--- src/rtl/spi_pkg.sv ---
// Shared constants, FSM state type and CRC-8 step function for the SPI frame master.
package spi_pkg;

  localparam logic [7:0] CRC8_POLY  = 8'h1D;
  localparam logic [7:0] CRC8_INIT  = 8'hFF;
  localparam int         FRAME_BITS = 32;

  typedef enum logic [2:0] {
    IDLE  = 3'd0,
    SETUP = 3'd1,
    SHIFT = 3'd2,
    HOLD  = 3'd3,
    DONE  = 3'd4
  } spi_state_e;

  // One MSB-first serial step of CRC-8, poly 0x1D, no reflection.
  function automatic logic [7:0] crc8_step(input logic [7:0] crc, input logic bit_in);
    logic fb;
    fb = crc[7] ^ bit_in;
    return {crc[6:0], 1'b0} ^ (fb ? CRC8_POLY : 8'h00);
  endfunction

endpackage

--- src/rtl/spi_crc8_serial.sv ---
// Bit-serial CRC-8 accumulator; clear reloads the init value for a new frame.
module spi_crc8_serial
  import spi_pkg::*;
(
  input  logic       clk,
  input  logic       rst,
  input  logic       clear,
  input  logic       bit_valid,
  input  logic       bit_in,
  output logic [7:0] crc_out
);

  always_ff @(posedge clk) begin
    if (rst || clear) begin
      crc_out <= CRC8_INIT;
    end else if (bit_valid) begin
      crc_out <= crc8_step(crc_out, bit_in);
    end
  end

endmodule

--- src/rtl/spi_frame_master.sv ---
// SPI master sending a 24-bit payload plus CRC-8 per 32-bit frame and checking the
// CRC of the simultaneously received response. Handshake: a word moves when tx_valid && tx_ready at a clk edge.
module spi_frame_master
  import spi_pkg::*;
#(
  parameter int CLK_DIV  = 4,
  parameter int CS_SETUP = 2,
  parameter int CS_HOLD  = 2,
  parameter int DATA_W   = 24,
  parameter int CRC_W    = 8
) (
  input  logic              clk,
  input  logic              rst,
  input  logic              tx_valid,
  output logic              tx_ready,
  input  logic [DATA_W-1:0] tx_data,
  output logic              rx_valid,
  output logic [DATA_W-1:0] rx_data,
  output logic [CRC_W-1:0]  rx_crc,
  output logic              rx_crc_ok,
  output logic              busy,
  output logic              sck,
  output logic              csn,
  output logic              mosi,
  input  logic              miso
);

  localparam int SLOT   = 2 * CLK_DIV;
  localparam int CNT_W  = 16;
  localparam int BIT_W  = $clog2(FRAME_BITS);
  localparam int DSEL_W = $clog2(DATA_W);

  spi_state_e        state, state_next;
  logic [CNT_W-1:0]  cnt;
  logic [BIT_W-1:0]  bit_cnt;
  logic [BIT_W-1:0]  next_idx;
  logic [DSEL_W-1:0] dsel;
  logic [DATA_W-1:0] tx_word;
  logic [FRAME_BITS-1:0] rx_shift;
  logic [7:0]        tx_crc;
  logic [7:0]        rx_crc_calc;
  logic              handshake, slot_fall, slot_end, last_slot, slot_rise;
  logic              next_is_data, next_bit;

  assign handshake = (state == IDLE) && tx_valid;
  assign slot_fall = (state == SHIFT) && (cnt == CNT_W'(CLK_DIV - 1));
  assign slot_end  = (state == SHIFT) && (cnt == CNT_W'(SLOT - 1));
  assign last_slot = (bit_cnt == BIT_W'(FRAME_BITS - 1));
  assign slot_rise = ((state == SETUP) && (state_next == SHIFT)) || (slot_end && !last_slot);

  // Bit index that the coming rising edge puts on mosi: payload first, then the tx CRC.
  assign next_idx     = (state == SETUP) ? '0 : bit_cnt + 1'b1;
  assign next_is_data = next_idx < BIT_W'(DATA_W);
  assign dsel         = DSEL_W'(BIT_W'(DATA_W - 1) - next_idx);
  assign next_bit     = next_is_data ? tx_word[dsel] : tx_crc[~next_idx[2:0]];

  always_ff @(posedge clk) begin
    if (rst) begin
      state <= IDLE;
    end else begin
      state <= state_next;
    end
  end

  always_comb begin
    state_next = state;
    case (state)
      IDLE:    if (tx_valid) state_next = SETUP;
      SETUP:   if (cnt == CNT_W'(CS_SETUP - 1)) state_next = SHIFT;
      SHIFT:   if (slot_end && last_slot) state_next = HOLD;
      HOLD:    if (cnt == CNT_W'(CS_HOLD - 1)) state_next = DONE;
      DONE:    state_next = IDLE;
      default: state_next = IDLE;
    endcase
  end

  always_comb begin
    tx_ready = (state == IDLE);
    busy     = (state != IDLE);
    csn      = !((state == SETUP) || (state == SHIFT) || (state == HOLD));
    rx_valid = (state == DONE);
  end

  always_ff @(posedge clk) begin
    if (rst) begin
      cnt       <= '0;
      bit_cnt   <= '0;
      sck       <= 1'b0;
      mosi      <= 1'b0;
      tx_word   <= '0;
      rx_shift  <= '0;
      rx_data   <= '0;
      rx_crc    <= '0;
      rx_crc_ok <= 1'b0;
    end else begin
      // One counter serves setup, the sck divider within a slot, and hold.
      if ((state == IDLE) || (state_next != state) || slot_end) begin
        cnt <= '0;
      end else begin
        cnt <= cnt + 1'b1;
      end

      if (handshake) tx_word <= tx_data;

      if (state == SETUP) begin
        bit_cnt <= '0;
      end else if (slot_end && !last_slot) begin
        bit_cnt <= bit_cnt + 1'b1;
      end

      if (slot_rise) begin
        sck  <= 1'b1;
        mosi <= next_bit;
      end else if (slot_fall) begin
        sck      <= 1'b0;
        rx_shift <= {rx_shift[FRAME_BITS-2:0], miso};
      end

      if (state == DONE) mosi <= 1'b0;

      if ((state == HOLD) && (state_next == DONE)) begin
        rx_data   <= rx_shift[FRAME_BITS-1 -: DATA_W];
        rx_crc    <= rx_shift[CRC_W-1:0];
        rx_crc_ok <= (rx_crc_calc == rx_shift[CRC_W-1:0]);
      end
    end
  end

  spi_crc8_serial u_tx_crc (
    .clk       (clk),
    .rst       (rst),
    .clear     (handshake),
    .bit_valid (slot_rise && next_is_data),
    .bit_in    (next_bit),
    .crc_out   (tx_crc)
  );

  spi_crc8_serial u_rx_crc (
    .clk       (clk),
    .rst       (rst),
    .clear     (handshake),
    .bit_valid (slot_fall && (bit_cnt < BIT_W'(DATA_W))),
    .bit_in    (miso),
    .crc_out   (rx_crc_calc)
  );

endmodule

--- config.mk ---
export PLATFORM = asap7
export DESIGN_NAME = spi_frame_master
export DESIGN_NICKNAME = d
export VERILOG_FILES = /design/src/rtl/spi_pkg.sv /design/src/rtl/spi_crc8_serial.sv /design/src/rtl/spi_frame_master.sv
export SDC_FILE = /design/constraint.sdc
export NUM_CORES = 1
export LEC_CHECK = 0
export ABC_AREA = 1
export BUFFER_PORTS_ARGS = -buffer_cell BUFx2_ASAP7_75t_R
export CAP_MARGIN = 30
export CORE_UTILIZATION = 40
export CORNER = BC
export DETAILED_ROUTE_END_ITERATION = 16
export PLACE_DENSITY = 0.68
export SETUP_SLACK_MARGIN = 5.0
export SYNTH_ARGS = -nofsm -noshare
export SYNTH_HDL_FRONTEND = slang
export SYNTH_SLANG_ARGS = --single-unit
--- constraint.sdc ---
# times in ps, capacitances in fF
create_clock -name clk -period 290 [get_ports clk]
set_input_delay 58 -clock clk [delete_from_list [all_inputs] [get_ports clk]]
set_output_delay 58 -clock clk [all_outputs]
set_load 3 [all_outputs]
==> results of run 1 <==
[cells by family (layout without fill, tap and decap cells)]
group / count (synthesis) / after routing / share of synthesized area
flops: 131 / 131 / 0.409
simple gates: 162 / 162 / 0.170
buf+inv: 178 / 259 / 0.100
xor+xnor: 13 / 13 / 0.0223
compound gates: 265 / 265 / 0.298
[flip-flops by register name (all words and copies together) (netlist names)]
register and cells:
u_rx_crc.crc_out 8, rx_crc_ok 1, mosi 1, cnt 16, bit_cnt 5, rx_data 24
sck 1, u_tx_crc.crc_out 8, state 3, rx_crc 8, rx_shift 32, tx_word 24
[placed cells by master, fill, tap and decap left out, types with 2 or more instances in the layout]
master	Yosys	final
NAND2x2	5	5
AO221x1	2	2
AND4x1	4	4
INVx2	5	6
DFFHQNx1	131	130
XOR2x2	10	10
NOR2x2	2	2
OA211x2	16	16
NAND2x1	59	59
INVx5	1	4
BUFx12	0	2
CKINVDCx5p33	0	3
OAI21x1	36	36
AND3x1	18	18
AOI21x1	22	22
BUFx6f	4	3
INVx6	0	2
BUFx2	29	68
AND2x2	13	13
XNOR2x2	3	3
NAND3x2	2	2
AO21x1	35	35
INVx3	0	2
NAND3x1	8	8
OA21x2	150	150
INVx1	136	135
BUFx10	0	16
BUFx3	2	15
NOR2x1	45	45
NOR3x1	3	3
[layer usage]
layer	up-vias	share of wire	GRT usage
M3	196	0.47	0.126
M2	3301	0.44	0.162
M6	0	0	0
M1	2545	-	-
M5	0	0.025	0.0195
M4	43	0.055	0.0216
M7	-	0	0
[worst reg2reg max path, delay by kind of cell (launching register included)]
kind                   cells  stage delay [ps]
DFF                        1               48
buffers and inverters      2               47
AOI/OAI and AO/OA          2               37
and+or+nand+nor            7              134
[worst min path at each step]
stage                                    startpoint                        end  slack (ps)  depth (start not counted)
after floorplan           rx_shift[31]$_SDFFE_PP0P_  rx_shift[31]$_SDFFE_PP0P_          34                          1
after global placement    rx_shift[31]$_SDFFE_PP0P_  rx_shift[31]$_SDFFE_PP0P_          36                          1
after detailed placement  rx_shift[31]$_SDFFE_PP0P_  rx_shift[31]$_SDFFE_PP0P_          36                          1
after CTS                               tx_data[14]   tx_word[14]$_SDFFE_PP0P_           8                          3
after global routing                    tx_data[14]   tx_word[14]$_SDFFE_PP0P_           7                          3
final                                   tx_data[11]   tx_word[11]$_SDFFE_PP0P_          11                          2
[stage by stage]
stage	instance area, µm²	worst slack (ps)	hold slack [ps]	std cells	util
floorplan	93.4	29.1	34.3	749	-
global placement	100	19.4	35.7	910	0.436
CTS	106	18.4	7.70	942	0.462
detailed placement	100	16.4	35.9	910	0.436
global route	106	10.4	7.37	942	0.462
finish	106	21.7	11.3	942	0.462
[cell type report]
cell class | count | share of cell area
Tap cell | 112 | 0.0307
Clock buffer | 22 | 0.0415
Inverter | 143 | 0.0611
Clock inverter | 10 | 0.0155
Sequential cell | 131 | 0.359
Multi-Input combinational cell | 440 | 0.431
Timing Repair Buffer | 84 | 0.0616
[synth_stat cells]
cell / instances / share of area
AND2x2: 13 / 0.012
AND3x1: 18 / 0.017
AND4x1: 4 / 0.0044
AND5x1: 1 / 0.0012
AO21x1: 35 / 0.033
AO21x2: 1 / 0.0011
AO221x1: 2 / 0.0031
AOI211x1: 1 / 0.0019
AOI21x1: 22 / 0.027
AOI22x1: 1 / 0.0016
BUFx2: 29 / 0.023
BUFx3: 2 / 0.0019
BUFx6f: 4 / 0.0062
DFFHQNx1: 131 / 0.41
INVx1: 136 / 0.064
INVx2: 5 / 0.0031
INVx5: 1 / 0.0011
INVx8: 1 / 0.0016
NAND2x1: 59 / 0.055
NAND2x2: 5 / 0.0078
NAND3x1: 8 / 0.014
NAND3x2: 2 / 0.0062
NOR2x1: 45 / 0.042
NOR2x2: 2 / 0.0031
NOR3x1: 3 / 0.0052
OA211x2: 16 / 0.020
OA21x2: 150 / 0.16
OAI21x1: 36 / 0.045
OAI22x1: 1 / 0.0016
OR2x2: 1 / 0.00094
OR3x1: 1 / 0.00094
XNOR2x2: 3 / 0.0052
XOR2x2: 10 / 0.017
[power groups by stage]
stage	Clock (W)	Sequential (W)	Combinational (W)
6_report	0.000772	0.000714	0.000159
5_1_grt	0.000803	0.000714	0.000167
4_1_cts	0.000781	0.000714	0.000160
3_5_place_dp	0	0.000735	0.000159
3_3_place_gp	0	0.000735	0.000159
2_1_floorplan	0	0.000733	0.000140
[repair_timing]
item,4_1_cts,5_1_grt
setup endpoints to repair,0,1
hold buffers,0,0
gates resized for setup,0,1
==> flow_summary.json, run 1 <==
{
  "cp_cell_sequence": "AND4x1 -> NAND2x1 -> OR3x1 -> NOR2x1 -> AND2x2 -> INVx2 -> NAND2x1 -> NAND2x1 -> INVx1 -> OA21x2 -> OAI21x1",
  "htreeDepth": 4,
  "swShare": 0.253,
  "start_kind": "flip-flop",
  "crit_start": "cnt[12]$_SDFF_PP0_",
  "period_needed_ps": 268,
  "multi_input_area_um2": 45.8,
  "worst_pin_slew_ps": 83.0,
  "finalCritPeriodShare": 0.925,
  "avgSynthCellArea_um2": 0.125,
  "vias": 6085,
  "grt_use_total": 0.0669,
  "timing.fmax_ghz": 3.73,
  "p_sw_w": 0.000415,
  "grt_max_degree": 36,
  "dr.pass1.iters": 2,
  "cts_made_buffers": 17,
  "n_antenna_cell": 0,
  "synthCells": 749,
  "grt_pass1_vias": 5621,
  "rsz0062_at_grt": "false",
  "slew_violations": 0,
  "cts.sink_count": 131,
  "dr_wl_m4_um": 89,
  "rows": 56,
  "ys_ff_latch": 131,
  "p_clk_frac": 0.469,
  "clkLatencyLatePin_ps": 61,
  "route.antenna.remaining_nets": 0,
  "cp-endpoint": "u_tx_crc.crc_out[2]$_SDFFE_PP1P_",
  "gr-total-overflow": 0,
  "r2r-start": "cnt[12]$_SDFF_PP0_",
  "setup_viol": 0,
  "reg2reg_slack_ps": 22,
  "m3_length_um": 764,
  "r2r_end": "u_tx_crc.crc_out[2]$_SDFFE_PP1P_",
  "core-area_um2": 230,
  "routedWlPerCell_um": 1.71,
  "finClkSkew_ps": 4.02,
  "slew_headroom": 0.741,
  "arrival_ps": 326,
  "area_growth_pct": 14.0,
  "rr_worst_depth": 11,
  "cts_tree": "done",
  "dieWidth_um": 17.3,
  "hold_violations": 0,
  "root_buffer": "BUFx4",
  "power.share.combinational": 0.096,
  "wl_m2_um": 713,
  "path_class": "reg -> reg",
  "crit_path_max_fanout": 11,
  "grt_pass1_wl_um": 2650,
  "yosys_warnings": 1,
  "cts_setup_buffers": 0,
  "netlist_area_um2": 93.4,
  "peakVddDrop_uv": 7060,
  "wl_um": 1610,
  "outcome": "complete, no violations",
  "crit_slowest_cell": "DFFHQNx1",
  "dp_hpwl_um": 1150,
  "drive_above_1_share": 0.395,
  "seqPwrFrac": 0.434,
  "routed_via_density": 6.46,
  "p_total_w": 0.00164,
  "clk_path_buf_depth": 2,
  "drc": 0,
  "synthesis.nets": 777,
  "gp_congestion": 0.558,
  "portBuffers": 66,
  "p_int_w": 0.00123,
  "end_kind": "flip-flop",
  "cap_violations": 0,
  "cp_num_cells": 11,
  "fill_cells": 1177,
  "area.sequential_um2": 38.2,
  "die_h_um": 17.3,
  "drtIter0Drc": 145,
  "cp_num_buf_inv": 2,
  "synth.distinct_cells": 33,
  "power_density_mw_per_mm2": 15500,
  "required_ps": 348,
  "path_clk_slew_ps": 13,
  "path_common_cell": "NAND2x1",
  "start_util": 0.406,
  "hold_class": "in -> reg",
  "slowest_delay_ps": 48,
  "fin_tns_setup_ps": 0,
  "crit_family": "simple AND/OR/NAND/NOR gates",
  "layout.nets": 845,
  "die-area_um2": 299,
  "ys_seq_area_frac": 0.409,
  "leakagePower_nw": 71.2,
  "io_pins": 67
}
Power figures use the tool's default switching activity.
==> run 2: changes to the inputs <==
- CORE_MARGIN: default -> 1.5
- RECOVER_POWER: default -> 100
==> run 2 against run 1 <==
Net effect: first-iteration DRC count increased by 2.1%; count of clock-buffer cells in the layout decreased by 1; via count decreased by 1.5%; utilization rose by 0.25 points; worst setup slack got worse by 7.6 ps; final area up 0.55%; fmax fell by 2.8%; global-route usage fell by 0.57 points; critical endpoint is now rx_data[21]$_SDFFE_PP0P_.
==> flow_summary.json, run 2 (synthesized netlist as in run 1, its figures left out) <==
{
  "grt_max_degree": 40,
  "dr.pass1.iters": 4,
  "crit_path_max_fanout": 33,
  "worst_pin_slew_ps": 130,
  "grt_pass1_vias": 5706,
  "top_register": "rx_shift",
  "rsz0062_at_grt": "false",
  "slew_headroom": 0.595,
  "routedWlPerCell_um": 1.74,
  "io_pins": 67,
  "clk_path_buf_depth": 2,
  "placedCellCount": 912,
  "mostFrequentLayoutCell": "OA21x2",
  "end_kind": "flip-flop",
  "timing.fmax_ghz": 3.62,
  "cap_violations": 0,
  "cts.sink_count": 131,
  "gr-total-overflow": 0,
  "layout.nets": 847,
  "layout_common_cells": "OA21x2 (150), INVx1 (136), DFFHQNx1 (130)",
  "vias": 5992,
  "setup_viol": 0,
  "path_class": "reg -> reg",
  "start_util": 0.406,
  "core-area_um2": 230,
  "hold_violations": 0,
  "outcome": "complete, no violations",
  "cts_made_buffers": 17,
  "finClkSkew_ps": 5.08,
  "gp_congestion": 0.535,
  "grt_use_total": 0.0612,
  "arrival_ps": 332,
  "fin_cells": 944,
  "grt_pass1_wl_um": 2740,
  "reg_top3": "rx_shift (32), rx_data (24), tx_word (24)",
  "m3_length_um": 772,
  "wl_um": 1650,
  "peakVddDrop_uv": 8890,
  "required_ps": 346,
  "path_clk_slew_ps": 13,
  "multi_input_area_um2": 45.7,
  "routed_via_density": 6.35,
  "period_needed_ps": 276,
  "route.antenna.remaining_nets": 0,
  "area.sequential_um2": 38.2,
  "post_cts_resized": 0,
  "wl_m2_um": 753,
  "n_antenna_cell": 0,
  "portBuffers": 66,
  "root_buffer": "BUFx4",
  "largest_reg_flops": 32,
  "cts.hold.buffers_added": 0,
  "drc": 0,
  "fill_cells": 1201,
  "start_kind": "flip-flop",
  "area_growth_pct": 14.6,
  "clkLatencyLatePin_ps": 64,
  "finalCritPeriodShare": 0.951,
  "die_h_um": 18.3,
  "leakagePower_nw": 71.6,
  "htreeDepth": 4,
  "rows": 56,
  "drive_above_1_share": 0.394,
  "dieWidth_um": 18.3,
  "drtIter0Drc": 148,
  "cts_setup_buffers": 0,
  "die-area_um2": 334,
  "cts_tree": "done",
  "power_density_mw_per_mm2": 16100,
  "hold_class": "in -> reg",
  "dp_hpwl_um": 1180,
  "dr_wl_m4_um": 85,
  "fin_tns_setup_ps": 0,
  "slew_violations": 0
}
run 2: final timing paths:
path         slack [ps]  cells after the start                        end                      start
min                  10                      2   tx_word[12]$_SDFFE_PP0P_                tx_data[12]
max                  14                      9   rx_data[21]$_SDFFE_PP0P_         cnt[12]$_SDFF_PP0_
max reg2reg          14                      9   rx_data[21]$_SDFFE_PP0P_         cnt[12]$_SDFF_PP0_
min reg2reg          36                      1  rx_shift[31]$_SDFFE_PP0P_  rx_shift[31]$_SDFFE_PP0P_
run 2: cell type report:
cell class | count | area share
multi-input combinational | 440 | 0.427
sequential | 131 | 0.357
timing repair buffer | 86 | 0.0620
inverter | 143 | 0.0606
clock buffer | 21 | 0.0459
tap | 112 | 0.0305
clock inverter | 11 | 0.0169
run 2: critical path, stage by stage (launching register included):
cell and delay (ps):
DFFHQNx1 48, AND4x1 27, NAND2x1 9, OR3x1 25
NOR2x1 17, AND3x1 30, NAND2x2 12, BUFx2 35
OA21x2 30, OA21x2 13
run 2: metrics by stage:
| step | setup WS, ps | power, W | hold slack (ps) | utilization | area [µm²] |
|---|---|---|---|---|---|
| after CTS | 18.2 | 0.00174 | 8.70 | 0.466 | 107 |
| after floorplan | 29.1 | 0.000872 | 34.3 | - | 93.4 |
| after detailed placement | 16.3 | 0.000895 | 35.8 | 0.437 | 101 |
| after global routing | 7.29 | 0.00177 | 6.24 | 0.465 | 107 |
| final | 14.1 | 0.00173 | 9.75 | 0.465 | 107 |
| after global placement | 19.6 | 0.000896 | 35.5 | 0.437 | 101 |
run 2: per-layer routing:
layer | vias to the layer above | track usage | share of wire
M7 | - | 0 | 0
M6 | 0 | 0 | 0
M5 | 0 | 0.0166 | 0.021
M4 | 40 | 0.0179 | 0.052
M3 | 186 | 0.115 | 0.47
M2 | 3216 | 0.150 | 0.46
M1 | 2550 | - | -
run 2: power breakdown:
part | internal (W) | switching [W]
registers | 0.000702 | 0.0000112
logic | 0.0000753 | 0.0000843
clock network | 0.000517 | 0.000337
total | 0.00129 | 0.000433
==> run 3: changes to the inputs <==
==> constraint.sdc (replaced) <==
# times in ps, capacitances in fF
create_clock -name clk -period 330 [get_ports clk]
set_input_delay 66 -clock clk [delete_from_list [all_inputs] [get_ports clk]]
set_output_delay 66 -clock clk [all_outputs]
set_load 2 [all_outputs]
==> run 3 against run 2 <==
Net effect: die area did not move; worst setup slack better by 23 ps; clock power decreased by 16%; critical path type unchanged.
==> flow_summary.json, run 3 (synthesized netlist as in run 1, its figures left out) <==
{
  "outcome": "complete, no violations",
  "wl_um": 1640,
  "drive_above_1_share": 0.387,
  "cts_tree": "done",
  "power_density_mw_per_mm2": 14000,
  "grt_pass1_wl_um": 2710,
  "swShare": 0.246,
  "cts_made_buffers": 17,
  "finalCritPeriodShare": 0.887,
  "clk_path_buf_depth": 2,
  "peakVddDrop_uv": 5990,
  "worstHoldPathCells": 3,
  "cp_num_buf_inv": 2,
  "cap_violations": 0,
  "dpl_cell_area_um2": 99.7,
  "path_common_cell": "OAI21x1",
  "design_area_um2": 106,
  "gr-total-overflow": 0,
  "vias": 5976,
  "cp_num_cells": 13,
  "routedWlPerCell_um": 1.76,
  "path_clk_slew_ps": 13,
  "start_kind": "flip-flop",
  "layout_common_cells": "OA21x2 (150), INVx1 (135), DFFHQNx1 (131)",
  "grt_pass1_vias": 5530,
  "end_kind": "flip-flop",
  "hold_violations": 0,
  "rows": 56,
  "n_antenna_cell": 0,
  "drc": 0,
  "p_sw_w": 0.000365,
  "drtIter0Drc": 115,
  "seqPwrFrac": 0.424,
  "hold_class": "in -> reg",
  "timing.fmax_ghz": 3.42,
  "reg2reg_slack_ps": 37,
  "io_pins": 67,
  "period_needed_ps": 293,
  "rsz0062_at_grt": "false",
  "leakagePower_nw": 70.2,
  "path_class": "reg -> reg",
  "p_int_w": 0.00112,
  "cts.sink_count": 131,
  "core-area_um2": 230,
  "top_register": "rx_shift",
  "cts.hold.buffers_added": 0,
  "post_cts_resized": 0,
  "required_ps": 381,
  "r2r_end": "u_tx_crc.crc_out[2]$_SDFFE_PP1P_",
  "crit_family": "simple AND/OR/NAND/NOR gates",
  "rr_worst_depth": 13,
  "dp_hpwl_um": 1170,
  "cts_setup_buffers": 0,
  "root_buffer": "BUFx4",
  "route.antenna.remaining_nets": 0,
  "crit_path_max_fanout": 20,
  "grt_use_total": 0.0608,
  "crit_slowest_cell": "DFFHQNx1",
  "die-area_um2": 334,
  "fin_tns_setup_ps": 0,
  "portBuffers": 66,
  "crit_start": "state[1]$_SDFF_PP0_",
  "gp_congestion": 0.539,
  "dieWidth_um": 18.3,
  "finClkSkew_ps": 4.62,
  "slowest_delay_ps": 54,
  "hp-start": "tx_data[14]",
  "die_h_um": 18.3,
  "p_clk_frac": 0.485,
  "dr.pass1.iters": 5,
  "routed_via_density": 6.40,
  "hold_end": "tx_word[14]$_SDFFE_PP0P_",
  "reg_top3": "rx_shift (32), rx_data (24), tx_word (24)",
  "mostFrequentLayoutCell": "OA21x2",
  "clkLatencyLatePin_ps": 62,
  "slew_violations": 0,
  "grt_max_degree": 35,
  "cp_cell_sequence": "NAND2x1 -> OAI21x1 -> BUFx2 -> NAND2x1 -> AOI21x1 -> OAI21x1 -> NOR2x1 -> INVx1 -> OAI21x1 -> NOR2x2 -> XOR2x2 -> NOR2x1 -> OAI21x1",
  "r2r-start": "state[1]$_SDFF_PP0_",
  "power.share.combinational": 0.092,
  "start_util": 0.406,
  "arrival_ps": 344,
  "slew_headroom": 0.637,
  "htreeDepth": 4,
  "layout.nets": 837,
  "area_growth_pct": 13.1,
  "worst_pin_slew_ps": 116,
  "setup_viol": 0,
  "largest_reg_flops": 32
}
run 3: cell count changes in the layout (fill, tap and decap cells not counted), sizes merged:
cell,change
BUF,-9
CKINVDC,-1
run 3: power by group through the flow:
stage	Clock [W]	Combinational, W	Sequential (W)
floorplan	0	0.000122	0.000644
global placement	0	0.000136	0.000647
detailed placement	0	0.000136	0.000646
CTS	0.000726	0.000137	0.000628
global route	0.000746	0.000142	0.000628
finish	0.000718	0.000136	0.000628
run 3: layout make-up:
| class | count | area (µm²) |
|---|---|---|
| fillers | 1196 | 125 |
| multi-input cells | 440 | 45.7 |
| flip-flops and latches | 131 | 38.2 |
| inverters | 143 | 6.50 |
| repair buffers | 76 | 5.72 |
| clock buffers | 22 | 4.83 |
| well taps | 112 | 3.27 |
| clock inverters | 10 | 1.39 |
run 3: metrics by stage:
step / std cells / hold slack, ps / utilization / worst slack (ps) / power (W)
5_1_grt: 934 / 15.0 / 0.459 / 23.9 / 0.00152
2_1_floorplan: 749 / 34.3 / - / 69.1 / 0.000766
6_report: 934 / 17.3 / 0.459 / 37.4 / 0.00148
3_5_place_dp: 902 / 35.6 / 0.433 / 51.2 / 0.000782
3_3_place_gp: 902 / 35.5 / 0.433 / 54.1 / 0.000782
4_1_cts: 934 / 16.9 / 0.460 / 52.0 / 0.00149
run 3: worst max-delay path by stage:
stage                                  endpoint
2_1_floorplan  u_tx_crc.crc_out[2]$_SDFFE_PP1P_
4_1_cts        u_tx_crc.crc_out[4]$_SDFFE_PP1P_
5_1_grt        u_tx_crc.crc_out[2]$_SDFFE_PP1P_
6_report       u_tx_crc.crc_out[2]$_SDFFE_PP1P_
3_5_place_dp   u_tx_crc.crc_out[3]$_SDFFE_PP1P_
3_3_place_gp   u_tx_crc.crc_out[2]$_SDFFE_PP1P_
run 3: worst register-to-register path, stage delays in order, from the launching register on:
cell	delay [ps]
DFFHQNx1	54
NAND2x1	26
OAI21x1	9
BUFx2	39
NAND2x1	30
AOI21x1	12
OAI21x1	12
NOR2x1	12
INVx1	10
OAI21x1	15
NOR2x2	11
XOR2x2	31
NOR2x1	11
OAI21x1	10
run 3: layer usage:
metal	up-vias	GRT usage	wire length, µm
M5	0	0.0166	39
M7	-	0	0
M6	0	0	0
M1	2530	-	-
M3	166	0.114	771
M4	45	0.0200	85
M2	3235	0.146	747
